<file path="src/rtl/encoder4_2_sync.sv">
// Debounced 4-to-2 one-hot encoder with a valid/ready output handshake.
// An input code has to hold for STABLE_CYCLES sampled edges before it is
// accepted. Accepted one-hot codes are presented until the consumer takes
// them. Stable codes with two or more bits set raise a one-cycle err pulse
// and bump a saturating error counter.
module encoder4_2_sync #(
   parameter int unsigned STABLE_CYCLES = 3,
   parameter int unsigned ERR_W         = 8
) (
   input  logic             clk,
   input  logic             rst_n,
   input  logic [3:0]       in,
   input  logic             out_ready,
   output logic [1:0]       out,
   output logic             out_valid,
   output logic             err,
   output logic [ERR_W-1:0] err_count
);

   localparam logic [1:0] IDLE     = 2'd0;
   localparam logic [1:0] QUAL     = 2'd1;
   localparam logic [1:0] PRESENT  = 2'd2;
   localparam logic [1:0] WAIT_REL = 2'd3;

   localparam logic [3:0] STABLE_LIMIT = 4'(STABLE_CYCLES);

   logic [1:0]       state_q, state_d;
   logic [3:0]       cand_q, cand_d;
   logic [3:0]       stableCnt_q, stableCnt_d;
   logic [1:0]       out_q, out_d;
   logic             valid_q, valid_d;
   logic             err_q, err_d;
   logic [ERR_W-1:0] errCount_q, errCount_d;

   logic             candOneHot;
   logic [1:0]       candIdx;
   logic [3:0]       cntInc;

   // Classify the held candidate: legal one-hot codes map to their bit index,
   // anything else is flagged as an error code once it proves stable.
   always_comb begin
      candOneHot = 1'b0;
      candIdx    = 2'd0;
      case (cand_q)
         4'b0001: begin candOneHot = 1'b1; candIdx = 2'd0; end
         4'b0010: begin candOneHot = 1'b1; candIdx = 2'd1; end
         4'b0100: begin candOneHot = 1'b1; candIdx = 2'd2; end
         4'b1000: begin candOneHot = 1'b1; candIdx = 2'd3; end
         default: begin candOneHot = 1'b0; candIdx = 2'd0; end
      endcase
   end

   assign cntInc = stableCnt_q + 4'd1;

   // Next-state logic: qualify a code, present or flag it, then wait for the
   // input to return to zero so that a held code is never reported twice.
   always_comb begin
      state_d     = state_q;
      cand_d      = cand_q;
      stableCnt_d = stableCnt_q;
      out_d       = out_q;
      valid_d     = valid_q;
      err_d       = 1'b0;
      errCount_d  = errCount_q;
      case (state_q)
         IDLE: begin
            if (in != 4'd0) begin
               cand_d      = in;
               stableCnt_d = 4'd1;
               state_d     = QUAL;
            end
         end
         QUAL: begin
            if (in == 4'd0) begin
               stableCnt_d = 4'd0;
               state_d     = IDLE;
            end else if (in != cand_q) begin
               cand_d      = in;
               stableCnt_d = 4'd1;
            end else begin
               stableCnt_d = cntInc;
               if (cntInc == STABLE_LIMIT) begin
                  if (candOneHot) begin
                     out_d   = candIdx;
                     valid_d = 1'b1;
                     state_d = PRESENT;
                  end else begin
                     err_d = 1'b1;
                     if (errCount_q != '1) begin
                        errCount_d = errCount_q + ERR_W'(1);
                     end
                     state_d = WAIT_REL;
                  end
               end
            end
         end
         PRESENT: begin
            if (out_ready) begin
               valid_d = 1'b0;
               state_d = WAIT_REL;
            end
         end
         WAIT_REL: begin
            if (in == 4'd0) begin
               state_d = IDLE;
            end
         end
         default: begin
            state_d = IDLE;
         end
      endcase
   end

   // State registers; reset clears everything immediately, dropping any
   // pending code without a handshake or error pulse.
   always_ff @(posedge clk or negedge rst_n) begin
      if (!rst_n) begin
         state_q     <= IDLE;
         cand_q      <= 4'd0;
         stableCnt_q <= 4'd0;
         out_q       <= 2'd0;
         valid_q     <= 1'b0;
         err_q       <= 1'b0;
         errCount_q  <= '0;
      end else begin
         state_q     <= state_d;
         cand_q      <= cand_d;
         stableCnt_q <= stableCnt_d;
         out_q       <= out_d;
         valid_q     <= valid_d;
         err_q       <= err_d;
         errCount_q  <= errCount_d;
      end
   end

   assign out       = out_q;
   assign out_valid = valid_q;
   assign err       = err_q;
   assign err_count = errCount_q;

endmodule
</file>
<file path="config.mk">
export PLATFORM = ihp-sg13g2
export DESIGN_NAME = encoder4_2_sync
export DESIGN_NICKNAME = d
export VERILOG_FILES = /design/src/rtl/encoder4_2_sync.sv
export SDC_FILE = /design/constraint.sdc
export NUM_CORES = 1
export LEC_CHECK = 0
export ABC_AREA = 1
export BUFFER_PORTS_ARGS = -buffer_cell sg13g2_buf_2
export CELL_PAD_IN_SITES_DETAIL_PLACEMENT = 1
export CELL_PAD_IN_SITES_GLOBAL_PLACEMENT = 1
export CORE_MARGIN = 20
export CORE_UTILIZATION = 44
export CTS_CLUSTER_SIZE = 6
export DETAILED_ROUTE_END_ITERATION = 12
export PLACE_DENSITY = 0.89
export SYNTH_ARGS = -nofsm -noshare
export SYNTH_HDL_FRONTEND = slang
export SYNTH_SLANG_ARGS = --single-unit
</file>
<file path="constraint.sdc">
create_clock -name clk -period 1.4 [get_ports clk]
set_input_delay 0.42 -clock clk [delete_from_list [all_inputs] [get_ports clk]]
set_output_delay 0.42 -clock clk [all_outputs]
set_load 0.03 [all_outputs]
</file>
==> impl_results.rst, run 1 <==
.. list-table::
   :header-rows: 1

   * - Metric
     - Value
   * - Mapped Cells
     - 151
   * - Cts repair resizes
     - 0
   * - Final core utilization
     - 0.5227
   * - Count of unique library cells instantiated by Yosys
     - 20
   * - Largest stage delay, worst path
     - 140 ps
   * - Total length of routed wires
     - 4.257 mm
   * - Slew at the pin closest to its max-slew limit
     - 223.4 ps
   * - Crit path max-delay family
     - simple AND/OR/NAND/NOR gates
   * - Overall fraction of global-route tracks in use
     - 0.05309
   * - Final setup vio count
     - 0
   * - Total Die Area
     - 0.01231 mm²
   * - Number of nets with antenna violations after detailed routing
     - 0
   * - Clock sink count
     - 22
   * - Sum of negative setup slack
     - 0 ps
   * - Leakage
     - 133.1 nW
   * - Number of hold violations in the final report
     - 0
   * - Sequential Power Share
     - 0.591
   * - Worst-Skew Late Latency
     - 190 ps
   * - Terminus of the critical flop-to-flop path
     - cand_q[2]$_DFFE_PN0P_
   * - Pins over their fanout limit
     - 0
   * - Register area share after synthesis
     - 0.4865
   * - Area of the mapped netlist
     - 0.002215 mm²
   * - Hold Path Depth
     - 2
   * - Area delta synth->final
     - 13.27%
   * - Die Span X
     - 111.0 µm
   * - Switching power summed over all nets
     - 0.5134 mW
   * - Max Cap Viol
     - 0
   * - Vias in the first global route
     - 1147
   * - Cell at the root of the clock tree
     - buf_4
   * - Via/cell ratio
     - 5.607
   * - Fraction of layout instances using a drive strength above 1
     - 0.2131
   * - Number of cell instances on the worst register-to-register path
     - 6
   * - First-pass GRT wire length
     - 7.171 mm
   * - Total buffers and inverters traversed by the critical path
     - 3
   * - Worst EP required
     - 1480 ps
   * - Filler cell count
     - 354
   * - Synth Area per Inst
     - 14.67 µm²
   * - Inserted Diodes
     - 0
   * - Number of DRC violations after detailed routing
     - 0
   * - Combinational Power Share
     - 0.254
   * - Type of the most critical hold path
     - flip-flop to flip-flop
   * - Sw frac
     - 0.2833
   * - Crit start category
     - primary input
   * - Total iterations of the first detailed-routing run
     - 4
   * - Tmin final
     - 1170 ps
   * - Die Ht
     - 111.0 µm
   * - Pin count of the biggest net entering global routing
     - 9
   * - Maximum level of the CTS H-tree
     - 2
   * - Critical R2R Launch
     - cand_q[1]$_DFFE_PN0P_
   * - Post-CTS Repair Setup Buffers
     - 0
   * - Synthesized netlist net count
     - 158
   * - Final number of max-transition violations
     - 0
   * - Clock network fraction of total power
     - 0.155
   * - Capturing element type of the critical path
     - flip-flop
   * - Startpoint of the worst hold path
     - out[0]$_DFFE_PN0P_
   * - I/O pin total
     - 19
   * - WS Path Type
     - primary input to flip-flop
   * - Detailed placer's ending HPWL
     - 3.335 mm
   * - CTS tree
     - done
   * - Number of register bits inferred by synthesis
     - 22
   * - Setup slack, reg-to-reg
     - 250 ps
   * - Global placement routability congestion
     - 0.4706
   * - Maximum vdd drop
     - 7211 µV
   * - Starting utilization of the core area
     - 0.4615
   * - Site row count
     - 18
   * - Arr. time, crit path
     - 1250 ps
   * - Cell-internal power
     - 1.299 mW
   * - Min-Delay Endpoint
     - out[0]$_DFFE_PN0P_
   * - Critical path's slowest cell
     - nor2_2
   * - Area taken by multi-input logic gates
     - 0.001023 mm²
   * - Initial antenna violation count
     - 0
   * - Core area
     - 0.004801 mm²
   * - Number of buffers created by CTS
     - 5
   * - Clock skew after layout
     - 4.676 ps
   * - Iteration-0 DRC Markers
     - 59
   * - Result of the run
     - finished clean
   * - Sequential cell area
     - 0.001078 mm²
   * - Detail-routed net length per standard cell
     - 23.26 µm
   * - Maximum clock insertion buffer count
     - 2
   * - GRT Residual Overflow
     - 0
   * - Clock edge transition at the registers on the reported setup and hold paths
     - 40 ps
   * - Ratio of total power to cell area
     - 722.1 mW/mm²
   * - Highest-count cells in the layout ignoring fill and taps
     - nand2_1 (36), dfrbpq_1 (22), buf_2 (20)
   * - Critical Path, Cell by Cell
     - buf_2 > nor2_1 > nand2_2 > inv_1 > nor2_2 > nand2_1 > nor2_2 > buf_2 > nand3_1 > nand2_1
   * - Port Buffer Count
     - 18
   * - Most common cell after layout, fill and taps aside
     - nand2_1
   * - Share of the clock period used by the worst path after layout
     - 0.8356
   * - Total via count in the routed design
     - 1026
   * - Top achievable clock speed
     - 854.8 MHz
   * - Setup repair after global routing missed its margin
     - no
   * - Nets
     - 190
   * - Post-CTS Hold Fix Bufs
     - 0
   * - Well Taps
     - 0
   * - Critical path fanouts, max
     - 7
   * - Count of synthesis-stage warnings from yosys
     - 1
   * - Worst slew slack as a fraction of its limit
     - 0.9109
## sequential cells by signal, indices dropped and copies added (netlist names)
signal,flops
err_count,8
state_q,2
out_valid,1
err,1
stableCnt_q,4
out,2
cand_q,4
## kinds of logic (layout without fill, tap and decap cells)
kind of cell	count (synthesis)	in the layout	share of synthesized area
AND/OR/NAND/NOR	79	79	0.3047
AO/OA/AOI/OAI	20	20	0.08514
XOR/XNOR	11	11	0.07207
buffers and inverters	19	51	0.05160
flip-flops	22	22	0.4865
## worst reg2reg max path: stages (launching register included)
cell	delay [ps]
dfrbpq_1	260
xnor2_1	130
nand2_2	90
nor3_1	190
nor2_2	140
buf_2	120
o21ai_1	90
## synth_stat cells
cell      count  area share
a21o_1        1      0.0057
nor2b_1       5       0.020
inv_2         1      0.0033
nor2_2        5       0.025
nand3_1      10       0.041
buf_4         1      0.0066
nand2_1      36        0.12
nor3_2        1      0.0074
inv_1        17       0.042
nand2_2       6       0.029
nor4_2        1      0.0098
xor2_1        4       0.026
nor2_1       11       0.036
nor3_1        2      0.0082
nand4_1       2      0.0098
a22oi_1       2      0.0098
xnor2_1       7       0.046
a21oi_1       7       0.029
o21ai_1      10       0.041
dfrbpq_1     22        0.49
## power groups by stage
stage	Clock [mW]	Sequential, mW	Combinational [mW]
after floorplan	0	1.07	0.320
after global placement	0	1.08	0.430
after detailed placement	0	1.08	0.447
after CTS	0.290	1.07	0.461
after global routing	0.314	1.08	0.524
final	0.281	1.07	0.460
## through the flow
step	setup WS [ps]	hold WS (ps)	instance area, µm²	total power, mW	instances
finish	230.2	294.7	2509	1.812	183
global route	124.2	327.0	2509	1.921	183
CTS	232.0	301.5	2509	1.823	183
detailed placement	63.80	288.1	2426	1.531	176
global placement	92.72	278.6	2426	1.505	176
floorplan	248.2	292.4	2215	1.395	151
## metal layers
metal   GRT usage  routed length (µm)  part of all wire
Metal4          0                  58             0.014
Metal5          0                   0                 0
Metal2     0.1510                2561              0.60
Metal3    0.07214                1637              0.38
## worst max path at each step
stage / startpoint / cells past startpoint / slack (ps) / to
5_1_grt: in[2] / 10 / 120 / err_count[3]$_DFFE_PN0P_
3_3_place_gp: in[1] / 9 / 90 / err_count[6]$_DFFE_PN0P_
2_1_floorplan: in[1] / 8 / 250 / err_count[0]$_DFFE_PN0P_
3_5_place_dp: in[1] / 9 / 60 / err_count[2]$_DFFE_PN0P_
6_report: in[1] / 10 / 230 / err_count[2]$_DFFE_PN0P_
4_1_cts: in[1] / 10 / 230 / err_count[2]$_DFFE_PN0P_
## layout make-up
type | instances | area share
clock buffers | 5 | 0.02892
clock inverters | 2 | 0.004338
inverters | 18 | 0.03977
multi-input cells | 110 | 0.4078
flip-flops and latches | 22 | 0.4295
repair buffers | 26 | 0.08966
Power figures use the tool's default switching activity.
==> inputs of run 2 (changes only) <==
- ABC_AREA: 1 -> 0
- CORE_UTILIZATION: 44 -> 45
- clock period: 1.4 -> 1.2 ns (I/O delays scaled with it)
==> run 2 against run 1 <==
The flow now finishes with violations (setup timing). Count of clock-buffer cells in the layout unchanged. Global-route usage up 0.50 points. Largest power group unchanged. Clock skew up 7.7 ps. Die area down 6.7%. Non-clock buffer count up 24. Cell area up 2.7%. Critical path type unchanged. Largest cell class unchanged. Synthesized area down 8.4%. Combinational power down 59%.
==> impl_results.rst, run 2 <==
.. list-table::
   :header-rows: 1

   * - Metric
     - Value
   * - Result of the run
     - finished with violations
   * - Violated checks
     - setup timing
   * - Number of nets with antenna violations after detailed routing
     - 0
   * - Filler cell count
     - 287
   * - Arr. time, crit path
     - 1300 ps
   * - Setup repair after global routing missed its margin
     - yes
   * - Largest stage delay, worst path
     - 170 ps
   * - Cell accounting for the most synthesized area
     - dfrbpq_1
   * - Main flop type after synthesis
     - dfrbpq_1
   * - Switching power summed over all nets
     - 0.2887 mW
   * - Die Span X
     - 107.2 µm
   * - Ratio of total power to cell area
     - 580.7 mW/mm²
   * - Detail-routed net length per standard cell
     - 26.20 µm
   * - Iteration-0 DRC Markers
     - 40
   * - Worst-Skew Late Latency
     - 200 ps
   * - Number of hold violations in the final report
     - 0
   * - Clock network fraction of total power
     - 0.164
   * - Global placement routability congestion
     - 0.4678
   * - CTS tree
     - done
   * - Die Ht
     - 107.2 µm
   * - Post-CTS Hold Fix Bufs
     - 0
   * - Synth Area per Inst
     - 18.46 µm²
   * - Core area
     - 0.004287 mm²
   * - Capturing element type of the critical path
     - flip-flop
   * - Share of Yosys cell area claimed by the top area cell type
     - 0.5309
   * - Number of register bits inferred by synthesis
     - 22
   * - Worst slew slack as a fraction of its limit
     - 0.9127
   * - Fraction of layout instances using a drive strength above 1
     - 0.3253
   * - Area delta synth->final
     - 26.99%
   * - Leakage
     - 104.7 nW
   * - Highest-count cells in the layout ignoring fill and taps
     - buf_2 (26), buf_1 (26), dfrbpq_1 (13)
   * - Pins over their fanout limit
     - 0
   * - Total buffers and inverters traversed by the critical path
     - 3
   * - Via/cell ratio
     - 5.861
   * - Starting utilization of the core area
     - 0.4736
   * - Final WS setup
     - -22.47 ps
   * - Sw frac
     - 0.1928
   * - Final core utilization
     - 0.6014
   * - Max Cap Viol
     - 0
   * - Most common cell in the netlist
     - dfrbpq_1
   * - Total iterations of the first detailed-routing run
     - 4
   * - Total length of routed wires
     - 4.350 mm
   * - Well Taps
     - 0
   * - Worst slack, placed
     - -227.5 ps
   * - Max reg flops
     - 8
   * - Critical Path, Cell by Cell
     - buf_2 > xor2_1 > nor4_2 > nand4_1 > buf_4 > buf_1 > nor2_2 > mux2_1
   * - Total Die Area
     - 0.01149 mm²
   * - Inserted Diodes
     - 0
   * - Worst EP required
     - 1280 ps
   * - Maximum clock insertion buffer count
     - 2
   * - Overall fraction of global-route tracks in use
     - 0.05809
   * - Initial antenna violation count
     - 0
   * - Sequential Power Share
     - 0.711
   * - Top achievable clock speed
     - 818.0 MHz
   * - Share of the clock period used by the worst path after layout
     - 1.019
   * - Maximum level of the CTS H-tree
     - 2
   * - Mapped Cells
     - 110
   * - Crit start category
     - primary input
   * - Critical path's slowest cell
     - nor4_2
   * - Number of DRC violations after detailed routing
     - 0
   * - Vias in the first global route
     - 1050
   * - Final number of max-transition violations
     - 0
   * - Largest cells by area after synthesis
     - dfrbpq_1 (53%), xor2_1 (6.4%), mux2_1 (5.4%)
   * - Cell-internal power
     - 1.208 mW
   * - Pin count of the biggest net entering global routing
     - 9
   * - Maximum vdd drop
     - 5551 µV
   * - Port Buffer Count
     - 18
   * - Synthesized netlist net count
     - 117
   * - WS Path Type
     - primary input to flip-flop
   * - Area after detailed placement
     - 0.002322 mm²
   * - Number of buffers created by CTS
     - 5
   * - Detailed placer's ending HPWL
     - 3.157 mm
   * - Final setup vio count
     - 3
   * - Site row count
     - 17
   * - Type of the most critical hold path
     - primary input to flip-flop
   * - Register area share after synthesis
     - 0.5309
   * - Clock skew after layout
     - 12.37 ps
   * - Count of synthesis-stage warnings from yosys
     - 1
   * - Clock sink count
     - 22
   * - Slew at the pin closest to its max-slew limit
     - 219.0 ps
   * - Total via count in the routed design
     - 973
   * - Nets
     - 173
   * - Most frequent cells after synthesis
     - dfrbpq_1 (22), nor2_1 (11), xor2_1 (9), nand2_1 (8), inv_1 (7)
   * - Count of unique library cells instantiated by Yosys
     - 25
   * - I/O pin total
     - 19
   * - Cell at the root of the clock tree
     - buf_2
   * - Crit path max-delay family
     - simple AND/OR/NAND/NOR gates
   * - Tmin final
     - 1222 ps
   * - GRT Residual Overflow
     - 0
   * - Post-route cell area
     - 0.002578 mm²
   * - Clock edge transition at the registers on the reported setup and hold paths
     - 70 ps
   * - Critical path fanouts, max
     - 7
   * - First-pass GRT wire length
     - 6.904 mm
   * - Combinational Power Share
     - 0.125
   * - Area of the mapped netlist
     - 0.002030 mm²
==> run 2: kinds of logic after synthesis <==
| family | Yosys count | share of synthesized area |
|---|---|---|
| buffers and inverters | 8 | 0.02592 |
| muxes | 8 | 0.07328 |
| AOI/OAI and AO/OA | 14 | 0.06697 |
| DFF | 22 | 0.5309 |
| and+or+nand+nor | 45 | 0.2100 |
| xor gates and xnor gates | 13 | 0.09295 |
==> run 2: worst paths after layout <==
path,from,endpoint,slack [ps],cells after the start
max,in[2],err_count[6]$_DFFE_PN0P_,-20,8
min,out_ready,out_valid$_DFFE_PN0P_,300,2
max reg2reg,stableCnt_q[2]$_DFFE_PN0P_,err_count[6]$_DFFE_PN0P_,-10,7
min reg2reg,err_count[5]$_DFFE_PN0P_,err_count[5]$_DFFE_PN0P_,300,1
max in group asynchronous,rst_n,err_count[6]$_DFFE_PN0P_,510,2
min in group asynchronous,rst_n,stableCnt_q[2]$_DFFE_PN0P_,400,1
==> run 2: what timing repair did <==
item | 4_1_cts | 5_1_grt
pin swaps | 3 | 7
setup endpoints to repair | 5 | 15
setup buffers | 7 | 7
cloned | 0 | 0
resized for setup | 11 | 12
endpoints found under the hold margin | 0 | 0
==> run 2: per-stage QoR <==
stage	hold slack (ps)	total power [mW]	cells	TNS [ps]
global placement	277.7	1.215	145	-1338
CTS	287.7	1.487	159	0
finish	298.5	1.497	166	-37.28
global route	285.7	1.554	166	-183.9
floorplan	280.4	1.160	110	-333.9
detailed placement	287.9	1.229	145	-2315
==> run 2: final cells by class <==
type / instances / area, µm² / area share
multi-input cells: 80 / 948.9 / 0.3681
clock buffers: 5 / 45.36 / 0.01759
inverters: 7 / 38.10 / 0.01478
repair buffers: 50 / 440.9 / 0.1710
clock inverters: 2 / 10.89 / 0.004222
flip-flops and latches: 22 / 1094 / 0.4243
==> run 2: metal layers <==
layer   part of all wire  wire [µm]  track usage  vias to the layer above
Metal2              0.61       2650       0.1658                      443
Metal4             0.024        103     0.002611                        0
Metal1                 -          -            -                      512
Metal5                 0          0            0                        -
Metal3              0.37       1596      0.07609                       18
==> run 2: power groups by stage <==
stage               registers (mW)  clock network [mW]  logic, mW
finish                        1.06               0.246      0.187
global route                  1.07               0.285      0.204
CTS                           1.06               0.253      0.177
detailed placement            1.07                   0      0.157
global placement              1.07                   0      0.148
floorplan                     1.07                   0     0.0858
==> inputs of run 3 (changes only) <==
- MAX_ROUTING_LAYER: not set -> Metal4
- clock period: 1.2 -> 1.6 ns (I/O delays scaled with it)
==> run 3 against run 2 <==
The run now ends clean. Sequential share of layout area increased by 4.6 points. Setup slack better by 260 ps. Wire length fell by 19%. Die area is the same. First-iteration DRC count up 33%. Final cell count is 14% lower. Power shrank 28%. Cell area decreased by 11%. Register-to-register slack improved by 330 ps. Non-clock buffer count decreased by 24. Global-route usage grew 0.94 points. Critical path depth is the same. Critical path type unchanged.
==> impl_results.rst, run 3 (same netlist as run 2, synthesis figures left out) <==
.. list-table::
   :header-rows: 1

   * - Metric
     - Value
   * - Result of the run
     - finished clean
   * - Highest-count cells in the layout ignoring fill and taps
     - buf_2 (23), dfrbpq_1 (22), nor2_1 (11)
   * - Die Ht
     - 107.2 µm
   * - Critical Path, Cell by Cell
     - buf_2 > xor2_1 > nor4_2 > nand4_1 > buf_1 > buf_1 > nor2_1 > xor2_1
   * - I/O pin total
     - 19
   * - Top achievable clock speed
     - 736.6 MHz
   * - Tmin final
     - 1358 ps
   * - Final core utilization
     - 0.5349
   * - Pins over their fanout limit
     - 0
   * - Final total power
     - 1.079 mW
   * - Switching power summed over all nets
     - 0.1972 mW
   * - Global placement routability congestion
     - 0.6338
   * - Number of nets with antenna violations after detailed routing
     - 0
   * - Post-CTS Repair Setup Buffers
     - 0
   * - Vias in the first global route
     - 921
   * - Maximum vdd drop
     - 2758 µV
   * - GRT Residual Overflow
     - 0
   * - Total length of routed wires
     - 3.518 mm
   * - Type of the most critical hold path
     - flip-flop to flip-flop
   * - Setup repair after global routing missed its margin
     - no
   * - Core area
     - 0.004287 mm²
   * - Total iterations of the first detailed-routing run
     - 4
   * - Worst-Skew Late Latency
     - 190 ps
   * - Number of DRC violations after detailed routing
     - 0
   * - Share of the clock period used by the worst path after layout
     - 0.8485
   * - Clock sink count
     - 22
   * - Port Buffer Count
     - 18
   * - Combinational Power Share
     - 0.097
   * - Post-CTS Hold Fix Bufs
     - 0
   * - Critical path fanouts, max
     - 5
   * - Total via count in the routed design
     - 828
   * - Arr. time, crit path
     - 1430 ps
   * - Site row count
     - 17
   * - Maximum clock insertion buffer count
     - 2
   * - Sum of negative setup slack
     - 0 ps
   * - Critical path's slowest cell
     - nor4_2
   * - CTS tree
     - done
   * - Final setup vio count
     - 0
   * - Detailed placer's ending HPWL
     - 2.814 mm
   * - First-pass GRT wire length
     - 5.846 mm
   * - Total Die Area
     - 0.01149 mm²
   * - Fraction of layout instances using a drive strength above 1
     - 0.2042
   * - Final number of max-transition violations
     - 0
   * - Well Taps
     - 0
   * - Worst slew slack as a fraction of its limit
     - 0.8742
   * - Ratio of total power to cell area
     - 470.4 mW/mm²
   * - Maximum level of the CTS H-tree
     - 2
   * - Detail-routed net length per standard cell
     - 24.77 µm
   * - Overall fraction of global-route tracks in use
     - 0.06751
   * - Die Span X
     - 107.2 µm
   * - Via/cell ratio
     - 5.831
   * - Initial antenna violation count
     - 0
   * - Clock edge transition at the registers on the reported setup and hold paths
     - 60 ps
   * - Cell at the root of the clock tree
     - buf_2
   * - Iteration-0 DRC Markers
     - 53
   * - Most common cell after layout, fill and taps aside
     - buf_2
   * - Area delta synth->final
     - 12.96%
   * - Sequential Power Share
     - 0.737
   * - Worst EP required
     - 1670 ps
   * - Pin count of the biggest net entering global routing
     - 9
   * - Max reg flops
     - 8
   * - Number of buffers created by CTS
     - 5
   * - Clock skew after layout
     - 1.706 ps
   * - Capturing element type of the critical path
     - flip-flop
   * - Largest stage delay, worst path
     - 190 ps
   * - Cell-internal power
     - 0.8816 mW
   * - WS Path Type
     - primary input to flip-flop
   * - Sw frac
     - 0.1828
   * - Cts repair resizes
     - 0
   * - Starting utilization of the core area
     - 0.4736
   * - Leakage
     - 119.4 nW
   * - Max Cap Viol
     - 0
   * - Setup slack, reg-to-reg
     - 320 ps
   * - Crit start category
     - primary input
   * - Inserted Diodes
     - 0
   * - Slew at the pin closest to its max-slew limit
     - 315.4 ps
   * - Number of hold violations in the final report
     - 0
   * - Clock network fraction of total power
     - 0.166
   * - Nets
     - 149
==> run 3: cell types whose count changed in the layout (fill, tap and decap cells not counted), sizes merged <==
| cell | previous run | this run |
|---|---|---|
| buf | 55 | 31 |
==> run 3: metrics by stage <==
| stage | cells | cell area (µm²) | hold WS, ps | worst slack, ps |
|---|---|---|---|---|
| 2_1_floorplan | 110 | 2030 | 280.4 | 185.6 |
| 3_3_place_gp | 135 | 2237 | 278.3 | 73.97 |
| 3_5_place_dp | 135 | 2237 | 286.8 | 19.68 |
| 4_1_cts | 142 | 2293 | 304.5 | 241.1 |
| 5_1_grt | 142 | 2293 | 322.8 | 135.7 |
| 6_report | 142 | 2293 | 303.8 | 242.3 |
==> run 3: final timing paths <==
kind,depth (start not counted),start,end
worst min register to register,2,out_valid$_DFFE_PN0P_,out_valid$_DFFE_PN0P_
worst min-delay path,2,out_valid$_DFFE_PN0P_,out_valid$_DFFE_PN0P_
min in group asynchronous,1,rst_n,stableCnt_q[3]$_DFFE_PN0P_
max in group asynchronous,2,rst_n,out[1]$_DFFE_PN0P_
worst max register to register,7,cand_q[1]$_DFFE_PN0P_,err_count[1]$_DFFE_PN0P_
worst max-delay path,8,in[1],err_count[1]$_DFFE_PN0P_
==> run 3: per-layer routing <==
layer | share of wire | wire length, µm | vias to the layer above | track usage
Metal1 | - | - | 459 | -
Metal5 | 0 | 0 | - | -
Metal4 | 0.0014 | 5 | 0 | 0
Metal3 | 0.40 | 1416 | 2 | 0.07315
Metal2 | 0.60 | 2097 | 367 | 0.1275
==> run 3: final cells by class <==
cell class	count	area (µm²)
Clock buffer	5	45.36
Clock inverter	2	10.89
Fill cell	294	1994
Inverter	7	38.10
Multi-Input combinational cell	80	899.9
Sequential cell	22	1078
Timing Repair Buffer	26	221.4
==> run 3: critical path, delay by kind of cell <==
kind / cells / cell delay, ps
buf+inv: 3 / 310
xor+xnor: 2 / 220
simple gates: 3 / 410
==> run 3: power groups by stage <==
stage               clock [mW]  sequential (mW)  combinational (mW)
finish                   0.179            0.795               0.105
CTS                      0.187            0.794               0.105
detailed placement           0            0.808               0.105
floorplan                    0            0.806              0.0643
global placement             0            0.805              0.0981
global route             0.213            0.795               0.114
